`src/rtl/dr_adder_seq_ctrl.sv`:
```
// -----------------------------------------------------------------------------
// dr_adder_seq_ctrl
//
// Clocked sequencer for a single dual-rail (NULL/DATA, four-phase) full-adder
// cell. The cell is reused bit-serially to perform a WIDTH-bit ripple add, LSB
// first. For each bit the controller issues a DATA wave, waits for completion,
// captures the sum and carry bits, then issues a NULL wave and waits for the
// cell to return to NULL.
//
// Rail encoding: NULL=2'b00, FALSE=2'b01, TRUE=2'b10. 2'b11 is illegal.
//
// Handshake (clocked side): a request is accepted on any rising clock edge
// where start & ready are both high. Operands and carry-in are sampled on that
// edge. valid pulses for one cycle when sum/cout hold the result, and ready is
// already high in that cycle, so a new start can be accepted there.
//
// Ports:
//   clk, rst          clock, synchronous active-high reset
//   start, ready      request / idle-and-can-accept
//   op_a, op_b        WIDTH-bit operands, latched on accept
//   op_cin            carry-in, latched on accept
//   sum, cout         result and carry-out, meaningful while valid=1
//   valid             one-cycle result strobe
//   err               sticky error flag, cleared on accept or rst
//   a_dr, b_dr        dual-rail operand bits to the adder cell
//   cin_dr            dual-rail carry to the adder cell
//   in_ack            async input-side completion from the cell
//   s_dr, cout_dr     async dual-rail sum / carry from the cell
//   out_rfd           ready-for-data to the cell outputs (1=DATA, 0=NULL)
//   dbg_state         current FSM state encoding
// -----------------------------------------------------------------------------
module dr_adder_seq_ctrl #(
  parameter int WIDTH       = 8,
  parameter int SYNC_STAGES = 2,
  parameter int TIMEOUT     = 255
) (
  input  logic             clk,
  input  logic             rst,
  input  logic             start,
  output logic             ready,
  input  logic [WIDTH-1:0] op_a,
  input  logic [WIDTH-1:0] op_b,
  input  logic             op_cin,
  output logic [WIDTH-1:0] sum,
  output logic             cout,
  output logic             valid,
  output logic             err,
  output logic [1:0]       a_dr,
  output logic [1:0]       b_dr,
  output logic [1:0]       cin_dr,
  input  logic             in_ack,
  input  logic [1:0]       s_dr,
  input  logic [1:0]       cout_dr,
  output logic             out_rfd,
  output logic [2:0]       dbg_state
);

  localparam int IW      = (WIDTH > 1) ? $clog2(WIDTH) : 1;
  localparam int CW      = (TIMEOUT > 0) ? $clog2(TIMEOUT + 1) : 1;
  localparam int TO_LAST = (TIMEOUT > 0) ? TIMEOUT - 1 : 0;

  // S_DRAIN is the error-recovery wait: rails held NULL, out_rfd low, until
  // the cell has fully returned to NULL after an illegal code was seen.
  typedef enum logic [2:0] {
    S_IDLE  = 3'd0,
    S_DATA  = 3'd1,
    S_NULL  = 3'd2,
    S_DONE  = 3'd3,
    S_DRAIN = 3'd4
  } state_t;

  state_t state_q, state_d;

  function automatic logic [1:0] enc(input logic b);
    return b ? 2'b10 : 2'b01;
  endfunction

  // ---------------------------------------------------------------------------
  // Input synchronizers. The rails are synchronized bit-wise; this is safe
  // because four-phase rails only move monotonically (NULL -> one rail high ->
  // NULL), so a partially-updated sample reads as "not yet complete".
  // ---------------------------------------------------------------------------
  logic [4:0] sync_q [SYNC_STAGES];

  always_ff @(posedge clk) begin
    if (rst) begin
      for (int k = 0; k < SYNC_STAGES; k++) sync_q[k] <= '0;
    end else begin
      sync_q[0] <= {in_ack, s_dr, cout_dr};
      for (int k = 1; k < SYNC_STAGES; k++) sync_q[k] <= sync_q[k-1];
    end
  end

  logic       ack_s;
  logic [1:0] s_s;
  logic [1:0] c_s;

  assign ack_s = sync_q[SYNC_STAGES-1][4];
  assign s_s   = sync_q[SYNC_STAGES-1][3:2];
  assign c_s   = sync_q[SYNC_STAGES-1][1:0];

  logic out_data, out_null, illegal;

  assign out_data = ((s_s == 2'b01) || (s_s == 2'b10)) &&
                    ((c_s == 2'b01) || (c_s == 2'b10));
  assign out_null = (s_s == 2'b00) && (c_s == 2'b00);
  assign illegal  = (s_s == 2'b11) || (c_s == 2'b11);

  // ---------------------------------------------------------------------------
  // Datapath registers
  // ---------------------------------------------------------------------------
  logic [WIDTH-1:0] a_q, b_q;
  logic             carry_q;
  logic [IW-1:0]    i_q, i_inc;
  logic [CW-1:0]    cnt_q;

  logic accept, data_done, null_done, last_bit, tmo_hit;

  assign accept    = start && ready;
  assign data_done = ack_s && out_data;
  assign null_done = !ack_s && out_null;
  assign last_bit  = (i_q == IW'(WIDTH - 1));
  assign i_inc     = last_bit ? '0 : i_q + IW'(1);
  assign tmo_hit   = (TIMEOUT > 0) && (cnt_q == CW'(TO_LAST));

  // ---------------------------------------------------------------------------
  // FSM: state register
  // ---------------------------------------------------------------------------
  always_ff @(posedge clk) begin
    if (rst) state_q <= S_IDLE;
    else     state_q <= state_d;
  end

  // ---------------------------------------------------------------------------
  // FSM: next state. Within a wait, illegal beats completion, and completion
  // beats timeout.
  // ---------------------------------------------------------------------------
  always_comb begin
    state_d = state_q;
    case (state_q)
      S_IDLE: begin
        if (accept) state_d = S_DATA;
      end
      S_DATA: begin
        if (illegal)        state_d = S_DRAIN;
        else if (data_done) state_d = S_NULL;
        else if (tmo_hit)   state_d = S_IDLE;
      end
      S_NULL: begin
        if (illegal)        state_d = S_DRAIN;
        else if (null_done) state_d = last_bit ? S_DONE : S_DATA;
        else if (tmo_hit)   state_d = S_IDLE;
      end
      S_DRAIN: begin
        if (null_done)      state_d = S_IDLE;
        else if (tmo_hit)   state_d = S_IDLE;
      end
      S_DONE: begin
        state_d = accept ? S_DATA : S_IDLE;
      end
      default: state_d = S_IDLE;
    endcase
  end

  // ---------------------------------------------------------------------------
  // FSM: outputs. Every output is registered, so this block computes the value
  // each output takes together with the state being entered. Rails therefore
  // change only on state entry.
  // ---------------------------------------------------------------------------
  logic       a_bit, b_bit, c_bit;
  logic [1:0] a_dr_d, b_dr_d, cin_dr_d;
  logic       rfd_d, ready_d, valid_d;

  always_comb begin
    // Bit presented in the next DATA wave: bit 0 of the incoming operands on
    // accept, the next bit when leaving NULL, otherwise the current bit.
    a_bit = a_q[i_q];
    b_bit = b_q[i_q];
    c_bit = carry_q;
    if (accept) begin
      a_bit = op_a[0];
      b_bit = op_b[0];
      c_bit = op_cin;
    end else if (state_q == S_NULL) begin
      a_bit = a_q[i_inc];
      b_bit = b_q[i_inc];
    end

    a_dr_d   = 2'b00;
    b_dr_d   = 2'b00;
    cin_dr_d = 2'b00;
    if (state_d == S_DATA) begin
      a_dr_d   = enc(a_bit);
      b_dr_d   = enc(b_bit);
      cin_dr_d = enc(c_bit);
    end

    rfd_d   = !((state_d == S_NULL) || (state_d == S_DRAIN));
    ready_d = (state_d == S_IDLE) || (state_d == S_DONE);
    valid_d = (state_d == S_DONE);
  end

  always_ff @(posedge clk) begin
    if (rst) begin
      a_dr    <= 2'b00;
      b_dr    <= 2'b00;
      cin_dr  <= 2'b00;
      out_rfd <= 1'b1;
      ready   <= 1'b1;
      valid   <= 1'b0;
    end else begin
      a_dr    <= a_dr_d;
      b_dr    <= b_dr_d;
      cin_dr  <= cin_dr_d;
      out_rfd <= rfd_d;
      ready   <= ready_d;
      valid   <= valid_d;
    end
  end

  // ---------------------------------------------------------------------------
  // Operand, result, index and error registers
  // ---------------------------------------------------------------------------
  always_ff @(posedge clk) begin
    if (rst) begin
      a_q     <= '0;
      b_q     <= '0;
      carry_q <= 1'b0;
      i_q     <= '0;
      sum     <= '0;
      cout    <= 1'b0;
      err     <= 1'b0;
    end else begin
      case (state_q)
        S_DATA: begin
          if (illegal) begin
            err <= 1'b1;
          end else if (data_done) begin
            sum[i_q] <= s_s[1];
            carry_q  <= c_s[1];
          end else if (tmo_hit) begin
            err <= 1'b1;
          end
        end
        S_NULL: begin
          if (illegal) begin
            err <= 1'b1;
          end else if (null_done) begin
            if (last_bit) cout <= carry_q;
            else          i_q  <= i_inc;
          end else if (tmo_hit) begin
            err <= 1'b1;
          end
        end
        S_DRAIN: begin
          if (!null_done && tmo_hit) err <= 1'b1;
        end
        default: ;
      endcase

      // accept is only possible in IDLE/DONE, so it never collides with the
      // wait-state updates above.
      if (accept) begin
        a_q     <= op_a;
        b_q     <= op_b;
        carry_q <= op_cin;
        i_q     <= '0;
        err     <= 1'b0;
      end
    end
  end

  // Per-phase wait counter: cleared on every state change, counts while in a
  // wait state, saturates so it never wraps back below the timeout value.
  always_ff @(posedge clk) begin
    if (rst) begin
      cnt_q <= '0;
    end else if (state_d != state_q) begin
      cnt_q <= '0;
    end else if (((state_q == S_DATA) || (state_q == S_NULL) ||
                  (state_q == S_DRAIN)) && (cnt_q != '1)) begin
      cnt_q <= cnt_q + CW'(1);
    end
  end

  assign dbg_state = state_q;

endmodule

```
`config.mk`:
```
export PLATFORM = ihp-sg13g2
export DESIGN_NAME = dr_adder_seq_ctrl
export DESIGN_NICKNAME = d
export VERILOG_FILES = /design/src/rtl/dr_adder_seq_ctrl.sv
export SDC_FILE = /design/constraint.sdc
export NUM_CORES = 1
export LEC_CHECK = 0
export ABC_CLOCK_PERIOD_IN_PS = 1600
export BUFFER_PORTS_ARGS = -buffer_cell sg13g2_buf_2
export CAP_MARGIN = 15
export CORE_ASPECT_RATIO = 1.2
export CORE_MARGIN = 18
export CORE_UTILIZATION = 41
export DETAILED_ROUTE_END_ITERATION = 10
export GPL_ROUTABILITY_DRIVEN = 1
export PLACE_DENSITY = 0.62
export SLEW_MARGIN = 20
export SYNTH_ARGS = -nofsm -noshare
export SYNTH_HDL_FRONTEND = slang
export SYNTH_SLANG_ARGS = --single-unit
export TNS_END_PERCENT = 10
```
`constraint.sdc`:
```
create_clock -name clk -period 1.6 [get_ports clk]
set_input_delay 0.08 -clock clk [delete_from_list [all_inputs] [get_ports clk]]
set_output_delay 0.08 -clock clk [all_outputs]
set_load 0.05 [all_outputs]
```
==> results of run 1 <==
==> worst register-to-register path: stages (launching register included) <==
cell      delay [ps]
dfrbpq_1         210
or2_1            140
nand3_1          240
nor2_1           270
nand4_1          190
mux2_2           170
nor2b_1           90
==> routing by layer <==
metal   GRT usage, %  wire length, um  part of all wire (%)  vias to the layer above
Metal3          9.36             4240                    41                       54
Metal4             0              320                   3.1                        0
Metal2          16.1             5730                    56                     1145
Metal5             0                0                     0                        -
Metal1             -                -                     -                     1448
==> worst paths after layout <==
kind                              startpoint           end  slack, ps  cells past startpoint
worst max register to register  sync_q[0][6]        sum[6]        170                      6
worst min register to register  sync_q[0][2]  sync_q[0][7]        260                      1
worst max-delay path            sync_q[0][6]        sum[6]        170                      6
worst min-delay path                   start       a_dr[0]        150                      5
==> where the power goes <==
group          internal, mW  switching [mW]  total (mW)
clock                 0.759           0.426        1.19
combinational         0.126           0.151       0.277
sequential             2.09          0.0227        2.12
total                  2.98           0.599        3.58
==> state kept, by name (all words and copies together) (netlist names) <==
signal and count:
a_dr 2, a_q 8, b_dr 2, b_q 8, carry_q 1, cin_dr 2
cnt_q 8, cout 1, dbg_state 3, err 1, i_q 3, out_rfd 1
ready 1, sum 8, sync_q 10, valid 1
==> final cells by class <==
type | count | share of cell area, %
clock buffer | 17 | 5.34
clock inverter | 4 | 0.297
inverter | 5 | 0.371
multi-input combinational | 249 | 34.1
sequential | 60 | 40.1
tie | 60 | 5.94
timing repair buffer | 99 | 13.9
==> logic make-up (layout without fill, tap and decap cells) <==
kind of cell	after synthesis	in the layout
DFF	60	60
muxes	19	19
xor gates and xnor gates	7	7
AOI/OAI and AO/OA	56	56
and+or+nand+nor	167	167
other	1	60
buffers and inverters	28	125
==> layout by cell type, fill, tap and decap left out, types with 3 or more instances in the layout <==
cell type      instances
a21o_1                 3
dlygate4sd3_1         24
nor3_1                15
and2_1                 9
inv_1                  9
nor2b_1               26
nand4_1                5
o21ai_1               15
buf_8                 16
tiehi                 60
mux2_2                 7
mux2_1                10
nand3_1               12
nor2_1                24
nor4_1                 5
or3_1                  3
a21oi_1               33
buf_2                 46
xnor2_1                3
nand2_1               49
dfrbpq_1              60
xor2_1                 4
buf_1                 29
nand2b_1               7
==> what timing repair did <==
action | in CTS | in global routing
hold endpoints to repair | 25 | 0
hold buffers | 24 | 0
setup buffers | 0 | 3
gates resized for setup | 0 | 2
endpoints found under the setup margin | 0 | 7
==> impl_metrics.csv, run 1 <==
group,metric,value,unit
status,status,"complete, but fails checks",
status,violations,"fanout limit",
clocking,clock_sink_count,60,
timing,fin_skew,8.44,ps
critical_path,critPathArrivalTime,1640,ps
synth,yosys.area.top_type,"dfrbpq_1",
clocking,root_buffer,"buf_4",
finish,nNetsFinal,517,
floorplanning,fp.dieH,166,um
synth,synthesis.area,5750,um2
timing,fin_hold_ws,153,ps
job,cap_violations,0,
drt,vias,2647,
critical_path,crit_type,"reg -> reg",
clocking,cts_buffers,17,
grt,first_global_vias,2718,
grt,grt_max_degree,17,
timing,report.final.slew_viol_count,0,
finish,num_antenna_cells,0,
synth,synth_top_area_share,51.2,%
critical_path,worstPathCellList,"or2_1 -> nand3_1 -> nor2_1 -> nand4_1 -> mux2_2 -> nor2b_1",
timing,finalSetupTns,0,ps
grt,grt_usage,6.15,%
finish,stdcell_count,494,
synth,yosysMostFrequentCell,"dfrbpq_1",
placed_design,pre_cts_slack,140,ps
timing,fin_crit,1430,ps
synth,synthCells,338,
finish,ff_latch_area,2940,um2
drt,wl_per_cell,20.8,um
clocking,cts_tree,"done",
synth,synth.avg_cell_area,17.0,um2
critical_path,crit_slowest_cell,"nor2_1",
critical_path,critPathBufInv,0,
synth,synth_cell_type_count,34,
pwr,finalPower,3.58,mW
timing,finalCritPeriodShare,89.7,%
drt,drtAntennaViolNets,0,
synth,yosys.area_share.simple,25.2,%
pwr,cellLeakagePower,440,nW
pwr,ir_worst_vdd,0.0119,V
pwr,pwr_density_cell,488,nW/um2
finish,drive_above_1_share,15.6,%
floorplanning,taps,0,
placed_design,dp_hpwl,7910,um
grt,grt_pass1_wl,16500,um
placed_design,placedCellCount,446,
synth,ys_seq_area_share,51.2,%
timing,fmax,697,MHz
hold_path,min_path_type,"in -> reg",
critical_path,critPathRequiredTime,1810,ps
timing,hold_viol,0,
synth,yosys-top-cells-area,"dfrbpq_1 51%, nand2_1 6.2%, a21oi_1 5.2%",
timing,setup_viol,0,
finish,fin_util,53.1,%
clocking,htreeDepth,4,
clocking,clkLatencyLatePin,330,ps
synth,netlist_top_cells_count,"60 x dfrbpq_1, 49 x nand2_1, 33 x a21oi_1",
synth,synth_compound_area_share,9.38,%
finish,fin_area,7340,um2
drt,drc_errors,0,
floorplanning,ios,47,
timing,layout_setup_ws,165,ps
critical_path,endpoint_kind,"flop",
floorplanning,core,13800,um2
synth,synth_xor_area_share,1.77,%
clocking,clkTransAtPathRegs,30,ps
timing,drv_fanout,1,
synth,synth_comb_area_leader,"simple AND/OR/NAND/NOR gates",
grt,antenna_found_initial,0,
floorplanning,die_w,144,um
grt,grt_overflow_total,0,
drt,drt-initial-drc-count,171,
drt,routed_wl,10300,um
critical_path,slowest_delay,270,ps
finish,multiInputGateArea,2500,um2
synth,yosys_register_bits,60,
timing,rsz0062_at_grt,"false",
drt,drtPass1Iterations,4,
synth,ys.flop_type,"dfrbpq_1",
synth,synthMuxAreaShare,6.92,%
critical_path,cp_max_fo,6,
finish,n_fill_cell,799,
critical_path,path_delay_family,"simple AND/OR/NAND/NOR gates",
placed_design,place_congestion,0.473,
floorplanning,dieArea,23900,um2
synth,ys.warnings.count,1,
placed_design,port-buffer-count,46,
floorplanning,rows,34,
timing,worstMarginPinSlew,283,ps
floorplanning,floorplan.initialDensity,41.6,%
placed_design,place_area,6500,um2
finish,layout-area-overhead-vs-synth,27.7,%
timing,slew_headroom,88.7,%
critical_path,worstSetupStartpointType,"flop",
clocking,clockBufferDepth,2,
drt,vias_per_cell,5.36,
(Power assumes the default switching activity.)
==> run 2, diff against run 1 <==
--- a/config.mk
+++ b/config.mk
@@ -5,15 +5,15 @@
 export SDC_FILE = /design/constraint.sdc
 export NUM_CORES = 1
 export LEC_CHECK = 0
+export ABC_AREA = 1
 export ABC_CLOCK_PERIOD_IN_PS = 1600
 export BUFFER_PORTS_ARGS = -buffer_cell sg13g2_buf_2
-export CAP_MARGIN = 15
 export CORE_ASPECT_RATIO = 1.2
 export CORE_MARGIN = 18
 export CORE_UTILIZATION = 41
 export DETAILED_ROUTE_END_ITERATION = 10
 export GPL_ROUTABILITY_DRIVEN = 1
-export PLACE_DENSITY = 0.62
+export PLACE_DENSITY = 0.63
 export SLEW_MARGIN = 20
 export SYNTH_ARGS = -nofsm -noshare
 export SYNTH_HDL_FRONTEND = slang
==> run 2 against run 1 <==
The flow still finishes with violations (fanout limit). Clock-buffer cell count stayed put. Clock skew fell by 4.7 ps. Setup slack improved by 140 ps. Cell count increased by 2.4%. Synthesized cell count up 4.4%. Sequential power about the same. Register-to-register slack better by 140 ps. Via count is 1.5% lower. Clock power about the same. Final area decreased by 3.4%. Highest routed layer unchanged. Largest power group unchanged. Routed wire length decreased by 6.2%.
==> impl_metrics.csv, run 2 <==
group,metric,value,unit
synth,yosys_register_bits,60,
placed_design,port-buffer-count,46,
finish,layout_common_cells,"60 x dfrbpq_1, 60 x tiehi, 47 x buf_2",
pwr,pwr-share-seq,60.0,%
finish,top_register,"sync_q",
grt,first_global_vias,2571,
clocking,cts_buffers,17,
drt,vias,2608,
clocking,clockBufferDepth,2,
pwr,p_sw_share,16.2,%
critical_path,slowest_delay,250,ps
pwr,ir_worst_vdd,0.00860,V
critical_path,crit_slowest_cell,"dfrbpq_1",
floorplanning,core,13100,um2
synth,yosysMostFrequentCell,"dfrbpq_1",
timing,setup_viol,0,
job,cap_violations,0,
pwr,power.internal,2.95,mW
finish,ff_latch_area,2940,um2
grt,grt_usage,6.10,%
synth,ys.warnings.count,1,
timing,slew_headroom,91.1,%
drt,drc_errors,0,
drt,routed_wl,9650,um
drt,wl_metal2,5120,um
critical_path,cp_max_fo,8,
status,violations,"fanout limit",
timing,hold_viol,0,
grt,grt_max_degree,17,
finish,nNetsFinal,529,
timing,fin_hold_ws,26.2,ps
hold_path,min_path_type,"in -> reg",
pwr,pwr_density_cell,498,nW/um2
finish,num_antenna_cells,0,
finish,drive_above_1_share,18.4,%
finish,multiInputGateArea,2170,um2
timing,fin_crit,1300,ps
drt,vias_per_cell,5.15,
finish,n_fill_cell,753,
drt,wl_metal4,326,um
clocking,cts_tree,"done",
drt,drtAntennaViolNets,0,
clocking,htreeDepth,4,
timing,fin_skew,3.76,ps
placed_design,dp_hpwl,7500,um
status,status,"complete, but fails checks",
critical_path,path_delay_family,"simple AND/OR/NAND/NOR gates",
synth,synth_top_area_share,53.6,%
floorplanning,rows,33,
synth,synthesis.area,5480,um2
synth,yosys-top-cells-area,"dfrbpq_1 54%, a21oi_1 6.6%, nand2_1 5.3%",
placed_design,place_congestion,0.477,
timing,fmax,771,MHz
grt,antenna_found_initial,0,
critical_path,crit_type,"reg -> reg",
synth,netlist_top_cells_count,"60 x dfrbpq_1, 40 x a21oi_1, 40 x nand2_1",
floorplanning,ios,47,
floorplanning,taps,0,
clocking,root_buffer,"buf_4",
timing,drv_fanout,1,
critical_path,critPathArrivalTime,1500,ps
finish,layout-area-overhead-vs-synth,29.2,%
drt,drt-initial-drc-count,152,
synth,ys.flop_type,"dfrbpq_1",
grt,grt_pass1_wl,15500,um
synth,synth.avg_cell_area,15.5,um2
critical_path,critPathMostFrequentCell,"nand2_1",
drt,drtPass1Iterations,4,
pwr,power_switching,0.571,mW
grt,grt_overflow_total,0,
drt,metal3_wirelength,4210,um
critical_path,worstPathCellList,"inv_4 -> nand2_1 -> nor2_2 -> nand2_1 -> a21oi_1 -> nand2_1 -> nand2_1 -> nand3_1 -> nor2b_1 -> nand2_2 -> nor2b_1",
synth,yosys.area.top_type,"dfrbpq_1",
pwr,cellLeakagePower,413,nW
critical_path,worstSetupStartpointType,"flop",
pwr,finalPower,3.53,mW
timing,finalCritPeriodShare,81.1,%
timing,report.final.slew_viol_count,0,
pwr,clockPowerShare,33.3,%
critical_path,critPathBufInv,1,
pwr,combPwrFrac,6.7,%
timing,rsz0062_at_grt,"false",
floorplanning,dieArea,23000,um2
timing,worstMarginPinSlew,222,ps
synth,ys_seq_area_share,53.6,%
clocking,clkTransAtPathRegs,30,ps
synth,synthCells,353,
floorplanning,fp.dieH,163,um
floorplanning,die_w,142,um
clocking,cts_setup_buffers,0,
synth,synth_cell_type_count,27,
clocking,clock_sink_count,60,
timing,finalSetupTns,0,ps
clocking,clkLatencyLatePin,330,ps
critical_path,endpoint_kind,"flop",
finish,fin_util,54.0,%
drt,wl_per_cell,19.1,um
floorplanning,floorplan.initialDensity,41.8,%
finish,largest_reg_flops,10,
critical_path,critPathRequiredTime,1800,ps
## run 2: routing by layer
layer,global-route usage (%),part of all wire (%)
Metal2,15.5,53
Metal4,0,3.4
Metal5,0,0
Metal3,9.58,44
## run 2: logic make-up after synthesis
group                  after synthesis  synth area share [%]
buffers and inverters               52                  6.69
AO/OA/AOI/OAI                       71                  12.1
XOR/XNOR                             4                  1.06
AND/OR/NAND/NOR                    165                  26.4
flip-flops                          60                  53.6
other                                1                 0.132
## run 2: cell type report
type | instances | area share, %
inverter | 42 | 3.38
clock buffer | 17 | 5.53
timing repair buffer | 83 | 12.5
sequential | 60 | 41.5
clock inverter | 4 | 0.307
tie | 60 | 6.15
multi-input combinational | 240 | 30.6
## run 2: tightest hold or removal path, delay by kind of cell
family                 cells  cell delay [ps]
AOI/OAI and AO/OA          1               60
buffers and inverters      2              100
and+or+nand+nor            2               70
## run 2: worst paths after layout
check	endpoint	cells past startpoint	from	slack, ps
setup reg to reg	cnt_q[7]	11	dbg_state[0]	300
setup / recovery	cnt_q[7]	11	dbg_state[0]	300
hold reg to reg	sync_q[0][8]	1	sync_q[0][3]	260
hold / removal	cin_dr[1]	5	op_cin	30
## run 2: stage by stage
stage                     area (um2)  instances  setup WS (ps)
after floorplan                 5910        412            371
after global placement          6310        463            316
after detailed placement        6310        463            324
after CTS                       7080        506            310
after global routing            7080        506            152
final                           7080        506            302
## run 2: power groups by stage
| stage | Clock [mW] | Sequential [mW] | Combinational [mW] |
|---|---|---|---|
| after floorplan | 0 | 2.15 | 0.128 |
| after global placement | 0 | 2.14 | 0.198 |
| after detailed placement | 0 | 2.14 | 0.201 |
| after CTS | 1.21 | 2.12 | 0.234 |
| after global routing | 1.27 | 2.12 | 0.262 |
| final | 1.17 | 2.12 | 0.235 |
## run 2: what timing repair did
item | 4_1_cts | 5_1_grt
endpoints found under the hold margin | 28 | 0
hold buffers | 22 | 0
setup endpoints to repair | 0 | 0
gates resized for setup | 0 | 0
==> run 3, diff against run 2 <==
--- a/config.mk
+++ b/config.mk
@@ -6,7 +6,7 @@
 export NUM_CORES = 1
 export LEC_CHECK = 0
 export ABC_AREA = 1
-export ABC_CLOCK_PERIOD_IN_PS = 1600
+export ABC_CLOCK_PERIOD_IN_PS = 1300
 export BUFFER_PORTS_ARGS = -buffer_cell sg13g2_buf_2
 export CORE_ASPECT_RATIO = 1.2
 export CORE_MARGIN = 18
==> constraint.sdc (replaced) <==
create_clock -name clk -period 1.3 [get_ports clk]
set_input_delay 0.065 -clock clk [delete_from_list [all_inputs] [get_ports clk]]
set_output_delay 0.065 -clock clk [all_outputs]
set_load 0.05 [all_outputs]
==> run 3 against run 2 <==
The flow still finishes with violations (fanout limit). Cell count increased by 4.2%. First-iteration DRC count increased by 9.2%. Final area increased by 2.8%. Via count increased by 4.2%. Fmax increased by 6.9%. Global-route usage increased by 0.11 points. Flip-flop and latch count unchanged. Hold slack improved by 7.0 ps. Combinational power increased by 30%. Critical path depth decreased by 1. Routed wire length increased by 3.8%. Largest cell class unchanged. Largest power group unchanged. Highest routed layer unchanged.
==> impl_metrics.csv, run 3 (synthesis gave the netlist of run 2 again) <==
group,metric,value,unit
drt,drt-initial-drc-count,166,
critical_path,worstSetupStartpointType,"flop",
finish,fin_area,7280,um2
finish,layout-area-overhead-vs-synth,32.8,%
floorplanning,dieArea,23000,um2
floorplanning,core,13100,um2
drt,drtPass1Iterations,4,
placed_design,place_area,6400,um2
clocking,clkTransAtPathRegs,30,ps
drt,wl_per_cell,19.0,um
drt,drtAntennaViolNets,0,
finish,top_register,"sync_q",
finish,layout_common_cells,"60 x tiehi, 55 x dfrbpq_1, 46 x buf_2",
job,cap_violations,0,
timing,layout_setup_ws,86.1,ps
placed_design,port-buffer-count,46,
finish,nNetsFinal,550,
status,violations,"fanout limit",
drt,routed_wl,10000,um
critical_path,r2r_setup_slack,90,ps
clocking,clockBufferDepth,2,
grt,grt_overflow_total,0,
grt,first_global_vias,2651,
grt,grt_max_degree,17,
finish,fin_util,55.5,%
drt,vias_per_cell,5.16,
finish,largest_reg_flops,10,
timing,slew_headroom,91.8,%
timing,worstMarginPinSlew,206,ps
timing,setup_viol,0,
critical_path,critPathRequiredTime,1510,ps
floorplanning,rows,33,
floorplanning,ios,47,
critical_path,critPathArrivalTime,1420,ps
clocking,cts_tree,"done",
timing,report.final.slew_viol_count,0,
floorplanning,die_w,142,um
placed_design,place_congestion,0.477,
grt,grt_pass1_wl,15900,um
critical_path,endpoint_kind,"flop",
critical_path,reg2reg_depth,10,
hold_path,min_path_type,"in -> reg",
finish,num_antenna_cells,0,
timing,drv_fanout,1,
drt,vias,2717,
floorplanning,fp.dieH,163,um
pwr,ir_worst_vdd,0.0101,V
timing,finalCritPeriodShare,93.4,%
clocking,htreeDepth,4,
pwr,pwr_density_cell,598,nW/um2
timing,finalSetupTns,0,ps
grt,grt_usage,6.20,%
clocking,clock_sink_count,60,
timing,fin_hold_ws,33.2,ps
finish,n_fill_cell,745,
hold_path,min_to,"cin_dr[0]",
placed_design,dp_hpwl,7560,um
clocking,clkLatencyLatePin,330,ps
timing,fmax,824,MHz
critical_path,crit_type,"reg -> reg",
floorplanning,floorplan.initialDensity,41.8,%
floorplanning,taps,0,
hold_path,hp-start,"start",
status,status,"complete, but fails checks",
critical_path,reg2reg_to,"cout",
placed_design,pre_cts_slack,41.3,ps
timing,fin_crit,1210,ps
clocking,cts_buffers,17,
critical_path,cp_max_fo,6,
grt,antenna_found_initial,0,
drt,drc_errors,0,
pwr,cellLeakagePower,402,nW
hold_path,holdPathStages,4,
timing,fin_skew,7.01,ps
finish,drive_above_1_share,19.9,%
timing,hold_viol,0,
finish,layout_commonest_cell,"tiehi",
clocking,root_buffer,"buf_4",
critical_path,rr_startpoint,"sync_q[0][6]",
[run 3: area by class of cell]
type	instances	area (um2)	share of cell area [%]
multi-input combinational	240	2200	30.3
clock buffer	17	392	5.38
sequential	60	2950	40.5
tie	60	435	5.98
timing repair buffer	104	1040	14.3
clock inverter	4	21.8	0.299
inverter	42	240	3.29
[run 3: timing repair]
item / CTS / global route
hold buffers: 22 / 0
setup endpoints to repair: 0 / 20
setup buffers: 0 / 9
gates resized for setup: 0 / 13
endpoints found under the hold margin: 25 / 0
[run 3: routing by layer]
metal   vias to the layer above  GRT usage (%)  share of wire [%]  wire length (um)
Metal1                     1499              -                  -                 -
Metal2                     1148           16.1                 54              5410
Metal4                        0              0                4.8               477
Metal3                       70           9.43                 41              4130
Metal5                        -              0                  0                 0
[run 3: worst max path at each step]
stage,start,cells after the start,end
after global routing,dbg_state[2],10,cnt_q[0]
after detailed placement,dbg_state[1],10,cnt_q[3]
after CTS,dbg_state[0],11,cnt_q[3]
after global placement,dbg_state[0],10,a_dr[0]
final,sync_q[0][6],10,cout
after floorplan,dbg_state[1],10,cnt_q[0]
[run 3: power breakdown]
| part | switching (mW) | internal [mW] |
|---|---|---|
| registers | 0.0298 | 2.58 |
| logic | 0.172 | 0.134 |
| clock network | 0.509 | 0.933 |
[run 3: through the flow]
stage,total power [mW],std cells
floorplan,2.80,412
global placement,2.88,475
detailed placement,2.88,475
CTS,4.39,518
global route,4.53,527
finish,4.36,527
[run 3: critical path: stages (launching register included)]
cell and delay [ps]:
dfrbpq_2 200, nor2_1 110, nand3_1 180, buf_1 130, nand2_2 50, nand2b_2 50, buf_1 130, nand3_1 70
nand2_1 90, nand3_1 50, nand2_1 40
